==> config.mk <==
export PLATFORM = ihp-sg13g2
export DESIGN_NAME = uart_rx_ctrl
export DESIGN_NICKNAME = d
export VERILOG_FILES = /design/src/rtl/uart_rx_ctrl.sv
export SDC_FILE = /design/constraint.sdc
export NUM_CORES = 1
export LEC_CHECK = 0
export ABC_AREA = 1
export BUFFER_PORTS_ARGS = -buffer_cell sg13g2_buf_2
export CAP_MARGIN = 20
export CORE_MARGIN = 22
export CORE_UTILIZATION = 58
export CTS_CLUSTER_DIAMETER = 60
export CTS_CLUSTER_SIZE = 4
export DETAILED_ROUTE_END_ITERATION = 8
export GPL_ROUTABILITY_DRIVEN = 0
export PLACE_DENSITY = 0.81
export SYNTH_ARGS = -nofsm -noshare
export SYNTH_HDL_FRONTEND = slang
export SYNTH_SLANG_ARGS = --single-unit
==> constraint.sdc <==
create_clock -name rxc_clk -period 1.7 [get_ports rxc_clk]
set_input_delay 0.17 -clock rxc_clk [delete_from_list [all_inputs] [get_ports rxc_clk]]
set_output_delay 0.17 -clock rxc_clk [all_outputs]
set_load 0.01 [all_outputs]
==> src/rtl/uart_rx_ctrl.sv <==
// Oversampling UART receive controller: prescaled tick generation, start-bit
// qualification, mid-bit sampling and LSB-first byte assembly with result pulses.
module uart_rx_ctrl #(
  parameter int unsigned OVERSAMPLE = 16,
  parameter int unsigned DATA_BITS  = 8,
  parameter int unsigned PRESCALE_W = 16
) (
  input  logic                  rxc_clk,
  input  logic                  rxc_rst_n,
  input  logic                  enable,
  input  logic [PRESCALE_W-1:0] prescale,
  input  logic                  rx_in,
  output logic [DATA_BITS-1:0]  rx_data,
  output logic                  rx_valid,
  output logic                  frame_err,
  output logic                  busy
);

  localparam int unsigned OS_W = $clog2(OVERSAMPLE);
  localparam int unsigned BC_W = $clog2(DATA_BITS + 1);
  localparam logic [OS_W-1:0] OS_HALF_LAST = OS_W'(OVERSAMPLE / 2 - 1);
  localparam logic [OS_W-1:0] OS_LAST      = OS_W'(OVERSAMPLE - 1);
  localparam logic [BC_W-1:0] BIT_LAST     = BC_W'(DATA_BITS - 1);

  typedef enum logic [2:0] {IDLE, START, DATA, STOP, WAIT_HIGH} state_t;

  state_t                state, state_n;
  logic [PRESCALE_W-1:0] pcnt;
  logic                  tick;
  logic [OS_W-1:0]       os_cnt, os_n;
  logic [BC_W-1:0]       bit_cnt, bit_n;
  logic [DATA_BITS-1:0]  shreg, shreg_n;
  logic [DATA_BITS-1:0]  data_n;
  logic                  valid_n, ferr_n;

  // >= rather than == so a prescale lowered below pcnt still produces a tick
  assign tick = enable && (pcnt >= prescale);
  assign busy = (state != IDLE);

  always_ff @(posedge rxc_clk) begin
    if (!rxc_rst_n) begin
      pcnt <= '0;
    end else if (!enable || tick) begin
      pcnt <= '0;
    end else begin
      pcnt <= pcnt + 1'b1;
    end
  end

  always_ff @(posedge rxc_clk) begin
    if (!rxc_rst_n) begin
      state     <= IDLE;
      os_cnt    <= '0;
      bit_cnt   <= '0;
      shreg     <= '0;
      rx_data   <= '0;
      rx_valid  <= 1'b0;
      frame_err <= 1'b0;
    end else begin
      state     <= state_n;
      os_cnt    <= os_n;
      bit_cnt   <= bit_n;
      shreg     <= shreg_n;
      rx_data   <= data_n;
      rx_valid  <= valid_n;
      frame_err <= ferr_n;
    end
  end

  always_comb begin
    state_n = state;
    os_n    = os_cnt;
    bit_n   = bit_cnt;
    shreg_n = shreg;
    data_n  = rx_data;
    valid_n = 1'b0;
    ferr_n  = 1'b0;
    if (!enable) begin
      state_n = IDLE;
    end else if (tick) begin
      case (state)
        IDLE: begin
          if (!rx_in) state_n = START;
        end
        START: begin
          if (os_cnt == OS_HALF_LAST) state_n = rx_in ? IDLE : DATA;
          else                        os_n = os_cnt + 1'b1;
        end
        DATA: begin
          if (os_cnt == OS_LAST) begin
            shreg_n = {rx_in, shreg[DATA_BITS-1:1]};
            os_n    = '0;
            bit_n   = bit_cnt + 1'b1;
            if (bit_cnt == BIT_LAST) state_n = STOP;
          end else begin
            os_n = os_cnt + 1'b1;
          end
        end
        STOP: begin
          if (os_cnt == OS_LAST) begin
            if (rx_in) begin
              data_n  = shreg;
              valid_n = 1'b1;
              state_n = IDLE;
            end else begin
              ferr_n  = 1'b1;
              state_n = WAIT_HIGH;
            end
          end else begin
            os_n = os_cnt + 1'b1;
          end
        end
        WAIT_HIGH: begin
          if (rx_in) state_n = IDLE;
        end
        default: state_n = IDLE;
      endcase
    end
    // Every state change restarts per-bit and per-frame counting
    if (state_n != state) begin
      os_n  = '0;
      bit_n = '0;
    end
  end

endmodule
==> ihp-sg13g2_excerpts/config.mk <==
# From ihp-sg13g2/config.mk (excerpt)
# The design's config.mk overrides what is set with ?=.
export DONT_USE_CELLS += \
sg13g2_lgcp_1 \
sg13g2_sighold \
sg13g2_slgcp_1 \
sg13g2_dfrbp_2
export MIN_ROUTING_LAYER    ?= Metal2
export MAX_ROUTING_LAYER    ?= Metal5
==> ihp-sg13g2_excerpts/tech.lef <==
# From ihp-sg13g2/lef/sg13g2_tech.lef (excerpt)
LAYER Metal1
  TYPE ROUTING ;
  DIRECTION HORIZONTAL ;
  PITCH 0.42 ;
  WIDTH 0.16 ;
END Metal1
LAYER Metal2
  TYPE ROUTING ;
  DIRECTION VERTICAL ;
  PITCH 0.48 ;
  WIDTH 0.20 ;
END Metal2
LAYER Metal3
  TYPE ROUTING ;
  DIRECTION HORIZONTAL ;
  PITCH 0.42 ;
  WIDTH 0.20 ;
END Metal3
LAYER Metal4
  TYPE ROUTING ;
  DIRECTION VERTICAL ;
  PITCH 0.48 ;
  WIDTH 0.20 ;
END Metal4
LAYER Metal5
  TYPE ROUTING ;
  DIRECTION HORIZONTAL ;
  PITCH 0.42 ;
  WIDTH 0.20 ;
END Metal5
# From ihp-sg13g2/lef/sg13g2_stdcell.lef (excerpt)
SITE CoreSite
  CLASS CORE ;
  SIZE 0.48 BY 3.78 ;
END CoreSite
==> ihp-sg13g2_excerpts/setRC.tcl <==
# From ihp-sg13g2/setRC.tcl (excerpt)
# Resistance in kohm and capacitance in pF, per um of wire. Final timing uses extracted values instead.
set_layer_rc -layer Metal2 -resistance 2.53519E-03 -capacitance 1.69121E-04
set_layer_rc -layer Metal3 -resistance 1.54329E-03 -capacitance 1.82832E-04
set_layer_rc -layer Metal4 -resistance 6.31424E-04 -capacitance 1.66454E-04
set_layer_rc -layer Metal5 -resistance 6.84051E-04 -capacitance 8.57431E-05
set_wire_rc -signal -resistance 2.07259E-03 -capacitance 1.73072E-04
set_wire_rc -clock -resistance 2.48603E-03 -capacitance 1.44812E-04
==> ihp-sg13g2_excerpts/cells.lib <==
/* Excerpt of the cell library that the flow read, with its values unchanged. Cells: for some kinds
   of gate, the type with the most total area after synthesis of the first run. It also covers part
   of the worst setup path after layout of the first run. Delay tables are given for some arcs of
   that path, cut to the rows and columns near its slews and loads. The other tables are samples,
   cut to their first index points. Other cells, attributes and tables are omitted. */
/* ihp-sg13g2/lib/sg13g2_stdcell_typ_1p20V_25C.lib */
library (sg13g2_stdcell_typ_1p20V_25C) {
  delay_model : table_lookup;
  capacitive_load_unit (1,pf);
  leakage_power_unit : "1pW";
  time_unit : "1ns";
  voltage_unit : "1V";
  nom_temperature : 25;
  nom_voltage : 1.2;
  operating_conditions (sg13g2_stdcell_typ_1p20V_25C) {
    process : 1;
    temperature : 25;
    voltage : 1.2;
  }
  lu_table_template (TIMING_DELAY_7x7ds1) {
    variable_1 : input_net_transition;
    variable_2 : total_output_net_capacitance;
  }
  power_lut_template (passive_POWER_7x1ds1) {
    variable_1 : input_transition_time;
  }
  cell (sg13g2_buf_8) {
    area : 23.5872;
    pin (X) {
      direction : "output";
      function : "A";
      timing () {
        related_pin : "A";
        timing_sense : positive_unate;
        timing_type : combinational;
        cell_fall (TIMING_DELAY_7x7ds1) {
          index_1 ("0.0186, 0.0966, 0.174");
          index_2 ("0.001, 0.1872");
          values ( \
            "0.0630408, 0.128584", \
            "0.100198, 0.166951", \
            "0.124937, 0.193854" \
          );
        }
      }
    }
    pin (A) {
      direction : "input";
      capacitance : 0.00856578;
    }
  }
  cell (sg13g2_dfrbpq_1) {
    area : 48.9888;
    cell_leakage_power : 510.516;
    pin (Q) {
      direction : "output";
      function : "IQ";
    }
    pin (CLK) {
      direction : "input";
      capacitance : 0.00276968;
      internal_power () {
        rise_power (passive_POWER_7x1ds1) {
          index_1 ("0.0186, 0.0966, 0.174");
          values ( \
            "0.0110468, 0.0106605, 0.0106869" \
          );
        }
      }
    }
    pin (D) {
      direction : "input";
      capacitance : 0.00141962;
    }
    pin (RESET_B) {
      direction : "input";
      capacitance : 0.00508666;
    }
    ff (IQ,IQN) {
      clear : "RESET_B'";
      clocked_on : "CLK";
      next_state : "D";
    }
  }
  cell (sg13g2_dfrbpq_2) {
    area : 50.8032;
    pin (Q) {
      direction : "output";
      function : "IQ";
      timing () {
        related_pin : "CLK";
        timing_sense : non_unate;
        timing_type : rising_edge;
        cell_fall (TIMING_DELAY_7x7ds1) {
          index_1 ("0.0186, 0.0966");
          index_2 ("0.001, 0.0468, 0.078");
          values ( \
            "0.166796, 0.229169, 0.264228", \
            "0.204373, 0.266674, 0.301771" \
          );
        }
      }
    }
    pin (CLK) {
      direction : "input";
      capacitance : 0.00277906;
    }
    pin (D) {
      direction : "input";
      capacitance : 0.00142328;
    }
    pin (RESET_B) {
      direction : "input";
      capacitance : 0.00513072;
    }
    ff (IQ,IQN) {
      clear : "RESET_B'";
      clocked_on : "CLK";
      next_state : "D";
    }
  }
  cell (sg13g2_inv_1) {
    area : 5.4432;
    cell_leakage_power : 63.0032;
    pin (Y) {
      direction : "output";
      function : "!(A)";
    }
    pin (A) {
      direction : "input";
      capacitance : 0.00286745;
    }
  }
  cell (sg13g2_inv_4) {
    area : 10.8864;
    pin (Y) {
      direction : "output";
      function : "!(A)";
      timing () {
        related_pin : "A";
        timing_sense : negative_unate;
        timing_type : combinational;
        cell_rise (TIMING_DELAY_7x7ds1) {
          index_1 ("0.0186, 0.0966");
          index_2 ("0.001, 0.0936");
          values ( \
            "0.01671, 0.0844096", \
            "0.031066, 0.126824" \
          );
        }
      }
    }
    pin (A) {
      direction : "input";
      capacitance : 0.0112211;
    }
  }
  cell (sg13g2_nand2_2) {
    area : 10.8864;
    pin (Y) {
      direction : "output";
      function : "!(A*B)";
      timing () {
        related_pin : "B";
        timing_sense : negative_unate;
        timing_type : combinational;
        cell_fall (TIMING_DELAY_7x7ds1) {
          index_1 ("0.0186, 0.0966");
          index_2 ("0.001, 0.0468");
          values ( \
            "0.0335398, 0.133185", \
            "0.0573555, 0.170153" \
          );
        }
      }
    }
    pin (A) {
      direction : "input";
      capacitance : 0.00559162;
    }
    pin (B) {
      direction : "input";
      capacitance : 0.00571313;
    }
  }
  cell (sg13g2_nand2b_1) {
    area : 9.072;
    pin (Y) {
      direction : "output";
      function : "!(!A_N*B)";
      timing () {
        related_pin : "B";
        timing_sense : negative_unate;
        timing_type : combinational;
        cell_rise (TIMING_DELAY_7x7ds1) {
          index_1 ("0.0186, 0.0966, 0.174");
          index_2 ("0.001, 0.0234");
          values ( \
            "0.0261567, 0.0904872", \
            "0.0523392, 0.133828", \
            "0.0661732, 0.168479" \
          );
        }
      }
    }
    pin (A_N) {
      direction : "input";
      capacitance : 0.00224218;
    }
    pin (B) {
      direction : "input";
      capacitance : 0.00302537;
    }
  }
  cell (sg13g2_nor2_1) {
    area : 7.2576;
    cell_leakage_power : 82.9235;
    pin (Y) {
      direction : "output";
      function : "!(A+B)";
    }
    pin (A) {
      direction : "input";
      capacitance : 0.00304068;
    }
    pin (B) {
      direction : "input";
      capacitance : 0.00291906;
    }
  }
  cell (sg13g2_nor2b_1) {
    area : 9.072;
    pin (Y) {
      direction : "output";
      function : "!(A+!B_N)";
      timing () {
        related_pin : "B_N";
        timing_sense : positive_unate;
        timing_type : combinational;
        cell_fall (TIMING_DELAY_7x7ds1) {
          index_1 ("0.0186, 0.0966");
          index_2 ("0.001, 0.0234");
          values ( \
            "0.0589287, 0.112919", \
            "0.0923238, 0.147495" \
          );
        }
      }
    }
    pin (A) {
      direction : "input";
      capacitance : 0.00292348;
    }
    pin (B_N) {
      direction : "input";
      capacitance : 0.00226593;
    }
  }
}
Yosys cells after proc, flatten, opt, wreduce, memory -nomap -nowiden. Cells that the tools add are included.

Register bits after elaboration: 45. Bits in latches: 0. Bits in writable memories: 0. Memory bits (read-only): 0. Input bits: 20. Logic and storage cells: 52. Memories kept: 0.

$add $sub $neg: 3. Multipliers: 0. Div/mod/pow operators: 0. Magnitude comparators: 1. Eq/ne operators: 10. Shifts and indexed selects: 0. Multiplexer cells: 17. Bitwise logic cells: 1. Reduce and logical (&&, ||, !) cells: 12.

Operators with widths (count): 2-to-1 mux 3 bit (9); adder 16 x 1 -> 16 bit (second input constant) (1); >= comparator 16 bit (1); one-hot mux 3 bit (5 select lines) (1); AND reduction 5 bit (3); 2-to-1 mux 4 bit (3); one-hot mux 4 bit (3 select lines) (1); adder 4 x 1 -> 4 bit (second input constant) (2); equality test 4 x 3 -> 1 bit (second input constant) (2); equality test 3 x 2 -> 1 bit (second input constant) (2); nonzero test 3 bit (2); equality test 4 bit (second input constant) (1); != test 2 bit (second input constant) (2); AND reduction 4 bit (1); OR reduction 2 bit (2); equality test 3 x 1 -> 1 bit (second input constant) (1); equality test 3 bit (second input constant) (1); logical NOT 3 bit (1); != test 3 bit (1); 2-to-1 mux 1 bit (2); 2-to-1 mux 2 bit (1); logical AND 1 bit (1); logical NOT 1 bit (1); logical OR 1 bit (1); inverter 1 bit (1).

Depth between registers and ports, before layout. Gate-level depths: netlist of the first run.

Depth in word-level cells: 8. Depth in mapped cells: 20. Gate-level depth less buffers: 20.

Least setup slack after synthesis of the first run. OpenSTA, ideal clock, no wires.

Path type: register -> register. Start: register pcnt[2]. End: register rx_data[6]. Library setup time: 122 ps. Arrival time: 1322 ps. Data required time: 1578 ps. Setup slack: 256 ps. Stages on the path, launching flop included: 18. Period minus slack after synthesis: 1444 ps. Cell sequence: dfrbpq_1 -> xor2_1 -> nor2b_2 -> nand2_2 -> nand2_2 -> nand2_2 -> nand2_2 -> nand2_2 -> nand2_2 -> nand2_2 -> nand2_2 -> nand2_2 -> nand2_2 -> nand2_2 -> nor3_2 -> buf_8 -> o21ai_1 -> a21oi_2.

Cells in the longest elaborated chain, start to end: 3.

RTL lines: start: declaration (line 28) `logic [PRESCALE_W-1:0] pcnt;`; start signal: assignment (line 46) `pcnt <= pcnt + 1'b1;`; >= comparator 16 bit (line 37) `assign tick = enable && (pcnt >= prescale);`; logical AND 1 bit (line 37); AND reduction 5 bit (no source line); end signal: assignment (line 64) `rx_data <= data_n;`; end: declaration (line 13) `output logic [DATA_BITS-1:0] rx_data,`.

No other way between the ends. A chain may end at the register's enable or synchronous reset.

Final worst setup path of the first run.
Start: register pcnt[3]. End: register os_cnt[1].

Cells in the longest elaborated chain, start to end: 6. Elaborated cells between the ends (all ways): 7. Classes of those cells: order compare: 1; eq/ne: 1; mux: 2; reduce/logical: 3.

RTL lines: >= comparator 16 bit (*) (line 37); logical AND 1 bit (*) (line 37); 2-to-1 mux 3 bit (line 80) `end else if (tick) begin`; 2-to-1 mux 3 bit (line 78) `if (!enable) begin`; != test 3 bit (line 120) `if (state_n != state) begin`; OR reduction 2 bit (no source line); end signal: assignment (line 61) `os_cnt <= os_n;`; end: declaration (line 30) `logic [OS_W-1:0] os_cnt, os_n;`.

Every way passes the cells marked *; elsewhere a longest branch is shown, timed or not.

The excerpt's cells in the synthesized netlist of the first run.
Instances and area: dfrbpq_1 (count 45, area of all instances 2204.5 µm²); inv_1 (count 50, area of all instances 272.2 µm²); nor2_1 (count 30, area of all instances 217.7 µm²); nand2_2 (count 19, area of all instances 206.8 µm²); nor2b_1 (count 16, area of all instances 145.2 µm²); nand2b_1 (count 8, area of all instances 72.6 µm²); buf_8 (count 1, area of all instances 23.6 µm²); inv_4 (count 1, area of all instances 10.9 µm²); types not in the excerpt (22) (count 140, area of all instances 1369.7 µm²); all cells (count 310, area of all instances 4523.1 µm²).

Cell delays on the worst setup path of the routed design of the first run. Loads are pin plus wire capacitance. Wire resistance can move a delay away from a plain table lookup.

Path type: register -> register. Launch clock arrival: 0.2269 ns.

Arcs: dfrbpq_2 (pins CLK to Q, transitions rise to fall, wire delay to the input 0.0000 ns, slew at the input 0.0446 ns, fanout 2, output load 0.0155 pF, arc delay 0.1990 ns); inv_4 (pins A to Y, transitions fall to rise, wire delay to the input 0.0002 ns, slew at the input 0.0367 ns, fanout 3, output load 0.0170 pF, arc delay 0.0329 ns); nand2_2 (pins A to Y, transitions rise to fall, wire delay to the input 0.0001 ns, slew at the input 0.0271 ns, fanout 2, output load 0.0070 pF, arc delay 0.0435 ns); nor2b_1 (pins B_N to Y, transitions fall to fall, wire delay to the input 0.0000 ns, slew at the input 0.0337 ns, fanout 1, output load 0.0072 pF, arc delay 0.0802 ns); nor2_2 (pins A to Y, transitions fall to rise, wire delay to the input 0.0001 ns, slew at the input 0.0351 ns, fanout 1, output load 0.0065 pF, arc delay 0.0612 ns); nand2_2 (pins B to Y, transitions rise to fall, wire delay to the input 0.0000 ns, slew at the input 0.0499 ns, fanout 1, output load 0.0074 pF, arc delay 0.0577 ns); nand2_2 (pins A to Y, transitions fall to rise, wire delay to the input 0.0001 ns, slew at the input 0.0358 ns, fanout 1, output load 0.0068 pF, arc delay 0.0336 ns); nand2_2 (pins A to Y, transitions rise to fall, wire delay to the input 0.0000 ns, slew at the input 0.0347 ns, fanout 1, output load 0.0074 pF, arc delay 0.0467 ns); nand2_2 (pins A to Y, transitions fall to rise, wire delay to the input 0.0001 ns, slew at the input 0.0360 ns, fanout 1, output load 0.0061 pF, arc delay 0.0325 ns); nand2_2 (pins A to Y, transitions rise to fall, wire delay to the input 0.0000 ns, slew at the input 0.0309 ns, fanout 1, output load 0.0081 pF, arc delay 0.0472 ns); nand2_2 (pins A to Y, transitions fall to rise, wire delay to the input 0.0001 ns, slew at the input 0.0428 ns, fanout 1, output load 0.0064 pF, arc delay 0.0349 ns); nand2_2 (pins A to Y, transitions rise to fall, wire delay to the input 0.0000 ns, slew at the input 0.0284 ns, fanout 1, output load 0.0085 pF, arc delay 0.0473 ns); nand2_2 (pins A to Y, transitions fall to rise, wire delay to the input 0.0001 ns, slew at the input 0.0502 ns, fanout 2, output load 0.0111 pF, arc delay 0.0447 ns); nand2_2 (pins A to Y, transitions rise to fall, wire delay to the input 0.0001 ns, slew at the input 0.0427 ns, fanout 4, output load 0.0256 pF, arc delay 0.0915 ns); buf_8 (pins A to X, transitions fall to fall, wire delay to the input 0.0003 ns, slew at the input 0.0965 ns, fanout 4, output load 0.0185 pF, arc delay 0.1064 ns); nand2b_1 (pins B to Y, transitions fall to rise, wire delay to the input 0.0005 ns, slew at the input 0.0250 ns, fanout 1, output load 0.0033 pF, arc delay 0.0351 ns); nand2_1 (pins A to Y, transitions rise to fall, wire delay to the input 0.0000 ns, slew at the input 0.0286 ns, fanout 2, output load 0.0077 pF, arc delay 0.0618 ns); nand2_1 (pins A to Y, transitions fall to rise, wire delay to the input 0.0001 ns, slew at the input 0.0589 ns, fanout 1, output load 0.0079 pF, arc delay 0.0567 ns); nand2_1 (pins A to Y, transitions rise to fall, wire delay to the input 0.0001 ns, slew at the input 0.0570 ns, fanout 1, output load 0.0060 pF, arc delay 0.0645 ns); nor2_2 (pins B to Y, transitions fall to rise, wire delay to the input 0.0000 ns, slew at the input 0.0509 ns, fanout 1, output load 0.0076 pF, arc delay 0.0611 ns); nand2_2 (pins B to Y, transitions rise to fall, wire delay to the input 0.0001 ns, slew at the input 0.0526 ns, fanout 8, output load 0.0391 pF, arc delay 0.1309 ns); nor2b_1 (pins A to Y, transitions fall to rise, wire delay to the input 0.0011 ns, slew at the input 0.1264 ns, fanout 1, output load 0.0044 pF, arc delay 0.0861 ns).

Arrival time: 1.6855 ns. Data required time: 1.8009 ns. Setup slack: 0.1154 ns.

==> results of run 1 <==
[registers in the layout (all words and copies together) (netlist names)]
signal,flops
rx_data,8
state,3
shreg,8
pcnt,16
bit_cnt,4
frame_err,1
os_cnt,4
rx_valid,1
[repair_timing]
item                       CTS  global route
setup endpoints to repair    0            15
setup buffers                0             7
gates resized for setup      0            16
[per-layer routing]
layer | track usage | part of all wire
Metal5 | 0 | 0
Metal4 | 0 | 0.020
Metal2 | 0.161 | 0.59
Metal3 | 0.0797 | 0.39
[cells by family after synthesis]
family	after synthesis	share of synthesized area
other	1	0.00160
xor gates and xnor gates	6	0.0193
DFF	45	0.487
and+or+nand+nor	145	0.292
buffers and inverters	63	0.0919
AOI/OAI and AO/OA	50	0.108
[path summary, 6_finish.rpt]
kind | start | end | cells past startpoint
worst max-delay path | pcnt[3] | os_cnt[1] | 21
worst min-delay path | rx_in | frame_err | 2
worst max register to register | pcnt[3] | os_cnt[1] | 21
worst min register to register | pcnt[0] | pcnt[0] | 1
[final cells by class]
class                      count  area share
timing repair buffer          50      0.0824
clock inverter                 3     0.00304
multi-input combinational    201       0.358
tie                           45      0.0608
inverter                      56      0.0598
clock buffer                   9      0.0243
sequential                    45       0.412
[where the power goes]
| group | internal (W) | switching [W] |
|---|---|---|
| combinational | 0.0000255 | 0.0000433 |
| clock | 0.000200 | 0.000231 |
| sequential | 0.00143 | 0.00000130 |
| total | 0.00166 | 0.000275 |
[worst max-delay path: cells and delay by family (launching register included)]
| kind | cells | cell delay (ns) |
|---|---|---|
| simple gates | 19 | 1.11 |
| buf+inv | 2 | 0.14 |
| flops | 1 | 0.20 |
[synth_stat cells, types with 4 or more instances]
cell,number
a22oi_1,5
nand2_1,24
nand2b_1,8
buf_4,4
inv_2,5
inv_1,50
o21ai_1,20
nand3_1,5
a21oi_1,20
nor2_1,30
nor3_1,22
nor2_2,10
dfrbpq_1,45
nor2b_1,16
nand2_2,19
[per-stage QoR]
step | cells | util | hold WS [ns]
3_3_place_gp | 390 | 0.670 | 0.276
6_report | 409 | 0.703 | 0.0702
5_1_grt | 409 | 0.703 | 0.0463
3_5_place_dp | 390 | 0.670 | 0.286
4_1_cts | 402 | 0.689 | 0.0595
2_1_floorplan | 354 | - | 0.226
==> metrics.md, run 1 <==
| Metric | Value |
|---|---|
| Yosys Warn Count | 1 |
| Hold-fix buffers at CTS | 0 |
| Metal4 WL | 141 µm |
| Worst hold-check path type | in -> reg |
| Commonest non-fill, non-tap cell in the layout | inv_1 |
| Synth top area cells | dfrbpq_1, inv_1, nor2_1, nand2_2, nor3_1 |
| Drt drc | 0 |
| Core Area | 0.00764 mm² |
| GRT Total Usage | 0.0577 |
| Initial antenna violation count | 0 |
| Vias | 2044 |
| FF+latch count, synth | 45 |
| Max-fanout violation count | 0 |
| Worst EP required | 1.80 ns |
| Initial DRC count | 75 |
| Final Slew Violations | 0 |
| Rows | 23 |
| CP peak stage delay | 0.20 ns |
| DRT Metal2 WL | 4.13 mm |
| Setup crit end kind | register |
| Ant. Diodes | 0 |
| First-pass GRT wire length | 11.5 mm |
| Pwr/cell area | 360 mW/mm² |
| Gate count after technology mapping | 310 |
| Clk root buf | buf_4 |
| Largest net degree at the start of global routing | 9 |
| Unrepaired setup endpoints after global routing | true |
| Die X | 132 µm |
| Synth top area share | 0.487 |
| Reg2Reg Setup Slack | 0.12 ns |
| Mean Syn Cell Area | 14.6 µm² |
| Detail Placement HPWL | 5.59 mm |
| Die ar. | 0.0175 mm² |
| Max Fclk | 631 MHz |
| CTS tree | built |
| Distinct cells, synth | 30 |
| Synthesized area | 0.00452 mm² |
| Slowest stage cell, crit path | dfrbpq_2 |
| Worst skew pair latency | 0.23 ns |
| H-tree Lvls | 3 |
| Final hold viol count | 0 |
| Ys flop type | dfrbpq_1 |
| Crit start category | register |
| Routed wire length | 7.00 mm |
| Final setup fails | 0 |
| CTS clk-pin slew, worst paths | 0.04 ns |
| Final WS setup | 0.115 ns |
| Setup WS pre-CTS | 0.0314 ns |
| Area growth syn-to-layout | 18.8% |
| Tap cells | 0 |
| Sink Count | 45 |
| Maximum root-to-sink buffer count | 2 |
| Synth area leader | dfrbpq_1 |
| Fraction of layout cells with a size suffix above 1 | 0.240 |
| Worst slew pin tran | 0.305 ns |
| Final #Nets | 428 |
| Overall power | 0.00193 W |
| Critical path, cell by cell | inv_4 > nand2_2 > nor2b_1 > nor2_2 > nand2_2 > nand2_2 > nand2_2 > nand2_2 > nand2_2 > nand2_2 > nand2_2 > nand2_2 > nand2_2 > buf_8 > nand2b_1 > nand2_1 > nand2_1 > nand2_1 > nor2_2 > nand2_2 > nor2b_1 |
| WL/cell | 17.1 µm |
| Vias in the first global route | 2052 |
| Status | completed |
| Initial Utilization | 0.592 |
| Maxcap violations | 0 |
| Fill count | 385 |
| TNS Setup | 0 ns |
| TritonRoute pass-1 iters | 4 |
| Die height | 132 µm |
| GRT overflow | 0 |
| CP Max Fanout | 8 |
| Via/cell ratio | 5.00 |
| Peak VDD IR | 4.89 mV |
| Final ANT Viol Nets | 0 |
| Sequential element share of the synthesized area | 0.487 |
| Clock Skew | 0.00442 ns |
| Cell repeated most along the worst path | nand2_2 |
| Crit share post-route | 0.932 |
| Leakage power | 164 nW |
| Multi-input gate area | 0.00192 mm² |
| IO Port Bufs | 30 |
| Tmin final | 1.58 ns |
| CP Data Arrival Time | 1.69 ns |
| Relative slew slack | 0.878 |
| Ports | 31 |
| Register area | 0.00221 mm² |
| Most frequent cells in the layout | inv_1, tiehi, dfrbpq_1 |
| Placed inst area | 0.00512 mm² |
| Routed wl Metal3 | 2.73 mm |
| Num CTS Buffers | 9 |
| CP Class | reg -> reg |
| Finished Cell Area | 0.00537 mm² |
No activity file was read; power rests on OpenSTA's default activity.
==> run 2: changes to the inputs <==
Settings changed: RECOVER_POWER set to 25.
==> run 2 against run 1 <==
Against the previous run:
- critical path type unchanged
- die area stayed put
- worst setup slack hardly changed
- wire length is 0.16% lower
- highest routed layer unchanged
- flip-flop and latch count stayed put
- final cell count stayed put
- utilization is 0.26 points lower
- global-route usage stayed put
==> metrics.md, run 2 (synthesis results as in run 1) <==
| Metric | Value |
|---|---|
| Status | completed (unchanged) |
| Worst skew pair latency | 0.23 ns (about the same) |
| Worst hold-check path type | in -> reg (unchanged) |
| Die ar. | 0.0175 mm² (unchanged) |
| Placed inst area | 0.00512 mm² (unchanged) |
| Unrepaired setup endpoints after global routing | true (unchanged) |
| Hold-fix buffers at CTS | 0 (unchanged) |
| Peak VDD IR | 4.89 mV (about the same) |
| Ant. Diodes | 0 (unchanged) |
| Worst slew pin tran | 0.306 ns (was 0.305 ns) |
| WL/cell | 17.1 µm (about the same) |
| Rows | 23 (unchanged) |
| Crit start category | register (unchanged) |
| Relative slew slack | 0.878 (about the same) |
| Num CTS Buffers | 9 (unchanged) |
| Maximum root-to-sink buffer count | 2 (unchanged) |
| Pwr/cell area | 361 mW/mm² (was 360 mW/mm²) |
| Clk root buf | buf_4 (unchanged) |
| Finished Cell Area | 0.00535 mm² (was 0.00537 mm²) |
| CTS clk-pin slew, worst paths | 0.04 ns (about the same) |
| Worst EP required | 1.80 ns (about the same) |
| Post-Route Hold Slack | 0.0705 ns (was 0.0702 ns) |
| Sink Count | 45 (unchanged) |
| CP Data Arrival Time | 1.69 ns (about the same) |
| Largest Register | pcnt (unchanged) |
| Max-fanout violation count | 0 (unchanged) |
| GRT overflow | 0 (unchanged) |
| Setup WS pre-CTS | 0.0314 ns (unchanged) |
| Crit share post-route | 0.932 (about the same) |
| Fill count | 389 (was 385) |
| Detail Placement HPWL | 5.59 mm (unchanged) |
| CTS tree | built (unchanged) |
| Final WS setup | 0.115 ns (about the same) |
| Area growth syn-to-layout | 18.3% (was 18.8%) |
| Routed wire length | 6.99 mm (was 7.00 mm) |
| Core Area | 0.00764 mm² (unchanged) |
| TritonRoute pass-1 iters | 4 (unchanged) |
| CP Max Fanout | 8 (unchanged) |
| Most frequent cells in the layout | inv_1, tiehi, dfrbpq_1 (unchanged) |
| Final Slew Violations | 0 (unchanged) |
| IO Port Bufs | 30 (unchanged) |
| Initial antenna violation count | 0 (unchanged) |
| Vias in the first global route | 2052 (unchanged) |
| Leakage power | 164 nW (about the same) |
| Via/cell ratio | 4.99 (was 5.00) |
| Final ANT Viol Nets | 0 (unchanged) |
| GRT Total Usage | 0.0577 (unchanged) |
| Largest register FFs | 16 (unchanged) |
| Vias | 2040 (was 2044) |
| Die height | 132 µm (unchanged) |
| Clock Skew | 0.00442 ns (about the same) |
| First-pass GRT wire length | 11.5 mm (unchanged) |
| Setup crit end kind | register (unchanged) |
| CP Class | reg -> reg (unchanged) |
| Tap cells | 0 (unchanged) |
| Drt drc | 0 (unchanged) |
| Post-route core utilization | 0.701 (was 0.703) |
| Regs by FF count | pcnt x16, rx_data x8, shreg x8 (unchanged) |
| Fraction of layout cells with a size suffix above 1 | 0.213 (was 0.240) |
| Final setup fails | 0 (unchanged) |
| Final hold viol count | 0 (unchanged) |
| Maxcap violations | 0 (unchanged) |
| Ports | 31 (unchanged) |
| Max Fclk | 631 MHz (about the same) |
| Die X | 132 µm (unchanged) |
| Commonest non-fill, non-tap cell in the layout | inv_1 (unchanged) |
| Largest net degree at the start of global routing | 9 (unchanged) |
| Tmin final | 1.58 ns (about the same) |
| H-tree Lvls | 3 (unchanged) |
| Initial DRC count | 67 (was 75) |
| Initial Utilization | 0.592 (unchanged) |
| Final #Nets | 428 (unchanged) |
[run 2: cell types whose count changed in the layout (fill, tap and decap cells not counted)]
cell / previous run / this run
buf_1: 14 / 25
buf_2: 35 / 24
[run 2: report_power, final]
group          internal (W)  switching, W
sequential          0.00143    0.00000130
clock              0.000200      0.000230
combinational     0.0000255     0.0000432
total               0.00166      0.000275
[run 2: final cells by class]
type                    instances  area [µm²]  share of cell area
multi-input cells             201        1920               0.359
clock inverters                 3        16.3             0.00305
flip-flops and latches         45        2210               0.414
tie cells                      45         327              0.0610
clock buffers                   9         131              0.0244
inverters                      56         321              0.0600
repair buffers                 50         423              0.0790
[run 2: final timing paths]
| check | start | to | slack, ns | cells after the start |
|---|---|---|---|---|
| setup reg to reg | pcnt[3] | os_cnt[1] | 0.12 | 21 |
| setup / recovery | pcnt[3] | os_cnt[1] | 0.12 | 21 |
| hold / removal | rx_in | frame_err | 0.07 | 2 |
| hold reg to reg | pcnt[0] | pcnt[0] | 0.27 | 1 |
[run 2: layer usage]
| metal | GRT usage | wire [µm] | vias up |
|---|---|---|---|
| Metal1 | - | - | 1175 |
| Metal2 | 0.161 | 4130 | 835 |
| Metal3 | 0.0797 | 2720 | 30 |
| Metal4 | 0 | 141 | 0 |
| Metal5 | 0 | 0 | - |
[run 2: worst max-delay path, cell delays in order, from the launching register on]
cell and delay, ns:
dfrbpq_2 0.20, inv_4 0.03, nand2_2 0.04, nor2b_1 0.08
nor2_2 0.06, nand2_2 0.06, nand2_2 0.03, nand2_2 0.05
nand2_2 0.03, nand2_2 0.05, nand2_2 0.03, nand2_2 0.05
nand2_2 0.04, nand2_2 0.09, buf_8 0.11, nand2b_1 0.04
nand2_1 0.06, nand2_1 0.06, nand2_1 0.06, nor2_2 0.06
nand2_2 0.13, nor2b_1 0.09
[run 2: per-stage QoR]
step	cells	setup TNS, ns	power [W]
3_5_place_dp	390	0	0.00152
3_3_place_gp	390	0	0.00151
2_1_floorplan	354	0	0.00149
4_1_cts	402	0	0.00195
6_report	409	0	0.00193
5_1_grt	409	-0.216	0.00200
[run 2: what timing repair did]
item,4_1_cts,5_1_grt
setup buffers,0,7
gates resized for setup,0,16
setup endpoints to repair,0,15
==> run 3: changes to the inputs <==
Settings changed: ABC_AREA 1 to unset, CAP_MARGIN 20 to unset, CORE_UTILIZATION 58 to 59, PLACE_DENSITY 0.81 to 0.82.
==> run 3 against run 2 <==
Against the previous run:
- register-to-register slack is essentially flat
- worst setup slack got worse by 0.0035 ns
- sequential share of layout area down 1.9 points
- utilization up 1.5 points
- worst hold slack better by 0.066 ns
- die area increased by 2.5%
- highest routed layer unchanged
==> metrics.md, run 3 <==
| Metric | Value |
|---|---|
| Gate count after technology mapping | 302 (was 310) |
| Critical path's top delay family | compound AO/OA/AOI/OAI gates (was simple AND/OR/NAND/NOR gates) |
| Largest Register | pcnt (unchanged) |
| FF+latch count, synth | 45 (unchanged) |
| Clock Skew | 0.00974 ns (was 0.00442 ns) |
| Power share of the clock group | 0.224 (was 0.223) |
| Int Power | 0.00166 W (about the same) |
| Routed wire length | 7.81 mm (was 6.99 mm) |
| Critical path, cell by cell | inv_1 > nor2_1 > nor4_1 > a221oi_1 > a221oi_1 > buf_2 > buf_1 > buf_1 > a21o_1 > mux2_1 (was inv_4 > nand2_2 > nor2b_1 > nor2_2 > nand2_2 > nand2_2 > nand2_2 > nand2_2 > nand2_2 > nand2_2 > nand2_2 > nand2_2 > nand2_2 > buf_8 > nand2b_1 > nand2_1 > nand2_1 > nand2_1 > nor2_2 > nand2_2 > nor2b_1) |
| CTS clk-pin slew, worst paths | 0.05 ns (was 0.04 ns) |
| Multi-input gate area | 0.00234 mm² (was 0.00192 mm²) |
| GRT overflow | 0 (unchanged) |
| Sequential element share of the synthesized area | 0.462 (was 0.487) |
| Reg power frac | 0.736 (was 0.742) |
| Via/cell ratio | 5.50 (was 4.99) |
| Initial Utilization | 0.612 (was 0.592) |
| Fill count | 391 (was 389) |
| Post-Route Hold Slack | 0.137 ns (was 0.0705 ns) |
| Synth top area share | 0.462 (was 0.487) |
| Relative slew slack | 0.870 (was 0.878) |
| Ant. Diodes | 0 (unchanged) |
| Sink Count | 45 (unchanged) |
| Regs by FF count | pcnt x16, rx_data x8, shreg x8 (unchanged) |
| Ys flop type | dfrbpq_1 (unchanged) |
| Clk root buf | buf_4 (unchanged) |
| Final ANT Viol Nets | 0 (unchanged) |
| Finished Cell Area | 0.00559 mm² (was 0.00535 mm²) |
| Non-Filler Instances | 403 (was 409) |
| TritonRoute pass-1 iters | 4 (unchanged) |
| Dpl cells | 386 (was 390) |
| Worst slew pin tran | 0.326 ns (was 0.306 ns) |
| Initial DRC count | 120 (was 67) |
| Sw Share | 0.146 (was 0.142) |
| Max-fanout violation count | 0 (unchanged) |
| Synth top area cells | dfrbpq_1, mux2_1, nor2_1, and2_1, xnor2_1 (was dfrbpq_1, inv_1, nor2_1, nand2_2, nor3_1) |
| Pwr/cell area | 348 mW/mm² (was 361 mW/mm²) |
| First-pass GRT wire length | 12.7 mm (was 11.5 mm) |
| Final #Nets | 422 (was 428) |
| Synth area leader | dfrbpq_1 (unchanged) |
| Register area | 0.00220 mm² (was 0.00221 mm²) |
| Worst skew pair latency | 0.24 ns (was 0.23 ns) |
| Maximum root-to-sink buffer count | 2 (unchanged) |
| Hold-fix buffers at CTS | 0 (unchanged) |
| Final hold viol count | 0 (unchanged) |
| Yosys Warn Count | 1 (unchanged) |
| Die ar. | 0.0179 mm² (was 0.0175 mm²) |
| Status | completed (unchanged) |
| Vias in the first global route | 2232 (was 2052) |
| Vias | 2216 (was 2040) |
| Slowest stage cell, crit path | a221oi_1 (was dfrbpq_2) |
| Synthesized area | 0.00478 mm² (was 0.00452 mm²) |
| Reg2Reg Setup Slack | 0.11 ns (was 0.12 ns) |
| Detail Placement HPWL | 6.10 mm (was 5.59 mm) |
| Worst EP required | 1.81 ns (was 1.80 ns) |
| Mean Syn Cell Area | 15.8 µm² (was 14.6 µm²) |
| CTS tree | built (unchanged) |
| H-tree Lvls | 3 (unchanged) |
| Most frequent cells in the layout | dfrbpq_1, tiehi, buf_1 (was inv_1, tiehi, dfrbpq_1) |
| Area growth syn-to-layout | 17.0% (was 18.3%) |
| IO Port Bufs | 30 (unchanged) |
| CP peak stage delay | 0.25 ns (was 0.20 ns) |
| Crit share post-route | 0.934 (was 0.932) |
| Fraction of layout cells with a size suffix above 1 | 0.0819 (was 0.213) |
| Synth cell count leaders | dfrbpq_1, nor2_1, and2_1, inv_1 (was inv_1, dfrbpq_1, nor2_1, nand2_1, nor3_1) |
| Largest register FFs | 16 (unchanged) |
| Worst hold-check path type | in -> reg (unchanged) |
| CP Data Arrival Time | 1.70 ns (was 1.69 ns) |
| Die height | 134 µm (was 132 µm) |
| Die X | 134 µm (was 132 µm) |
| WL/cell | 19.4 µm (was 17.1 µm) |
| Tmin final | 1.59 ns (was 1.58 ns) |
| CP Max Fanout | 7 (was 8) |
| Setup crit end kind | register (unchanged) |
| Core Area | 0.00780 mm² (was 0.00764 mm²) |
| Post-route core utilization | 0.716 (was 0.701) |
| Overall power | 0.00195 W (was 0.00193 W) |
| Placed inst area | 0.00542 mm² (was 0.00512 mm²) |
| Num CTS Buffers | 9 (unchanged) |
| Final setup fails | 0 (unchanged) |
| Sw Pwr | 0.000283 W (was 0.000275 W) |
| Most frequent cell after synthesis | dfrbpq_1 (was inv_1) |
| Maxcap violations | 0 (unchanged) |
| Rows | 23 (unchanged) |
| Final Slew Violations | 0 (unchanged) |
| CP Class | reg -> reg (unchanged) |
| Leakage power | 160 nW (was 164 nW) |
| Crit start category | register (unchanged) |
| Distinct cells, synth | 30 (unchanged) |
| Drt drc | 0 (unchanged) |
| Largest net degree at the start of global routing | 9 (unchanged) |
| Worst path bufs/invs | 4 (was 2) |
| Ports | 31 (unchanged) |
| Initial antenna violation count | 0 (unchanged) |
| GRT Total Usage | 0.0621 (was 0.0577) |
| Gate power share | 0.040 (was 0.036) |
| Max Fclk | 630 MHz (was 631 MHz) |
| Tap cells | 0 (unchanged) |
| Peak VDD IR | 2.54 mV (was 4.89 mV) |
run 3: cell count changes after synthesis, moves of 6 or more:
cell,change
a21o_1,+7
a21oi_1,-11
a221oi_1,+6
and2_1,+23
inv_1,-29
mux2_1,+19
nand2_2,-19
nand2b_1,+9
nor2_2,-10
nor3_1,-13
xnor2_1,+11
run 3: what timing repair did:
| action | 4_1_cts | 5_1_grt |
|---|---|---|
| gates resized for setup | 0 | 3 |
| hold endpoints to repair | 0 | 0 |
| setup endpoints to repair | 0 | 13 |
| setup buffers | 0 | 5 |
run 3: stage by stage:
step                setup WS, ns  setup TNS, ns
global placement          0.0930              0
floorplan                  0.313              0
detailed placement        0.0346              0
global route             -0.0457        -0.0659
finish                     0.112              0
CTS                      0.00514              0
run 3: final timing paths:
path | from | endpoint | depth (start not counted)
setup reg to reg | pcnt[6] | bit_cnt[2] | 10
setup / recovery | pcnt[6] | bit_cnt[2] | 10
hold / removal | rx_in | frame_err | 2
hold reg to reg | bit_cnt[3] | bit_cnt[3] | 1
run 3: power groups by stage:
| stage | combinational (W) | sequential (W) | clock, W |
|---|---|---|---|
| 4_1_cts | 0.0000766 | 0.00143 | 0.000450 |
| 2_1_floorplan | 0.0000459 | 0.00145 | 0 |
| 5_1_grt | 0.0000890 | 0.00143 | 0.000490 |
| 6_report | 0.0000786 | 0.00143 | 0.000436 |
| 3_5_place_dp | 0.0000760 | 0.00145 | 0 |
| 3_3_place_gp | 0.0000750 | 0.00145 | 0 |
run 3: routing by layer:
| metal | track usage | wire, µm | up-vias |
|---|---|---|---|
| Metal1 | - | - | 1213 |
| Metal2 | 0.165 | 4420 | 974 |
| Metal3 | 0.0924 | 3260 | 29 |
| Metal4 | 0.000266 | 135 | 0 |
| Metal5 | 0 | 0 | - |
run 3: logic make-up (layout without fill, tap and decap cells):
group                     Yosys count  in the layout  share of synthesized area
xor gates and xnor gates           17             17                     0.0517
buffers and inverters              33             90                     0.0464
AOI/OAI and AO/OA                  43             43                     0.0961
DFF                                45             45                      0.462
and+or+nand+nor                   144            144                      0.271
other                               1             45                    0.00152
muxes                              19             19                     0.0722
run 3: cell type report:
type,count,share of cell area
Inverter,21,0.0205
Clock inverter,3,0.00292
Multi-Input combinational cell,223,0.419
Clock buffer,9,0.0234
Timing Repair Buffer,57,0.0808
Sequential cell,45,0.394
Tie cell,45,0.0584
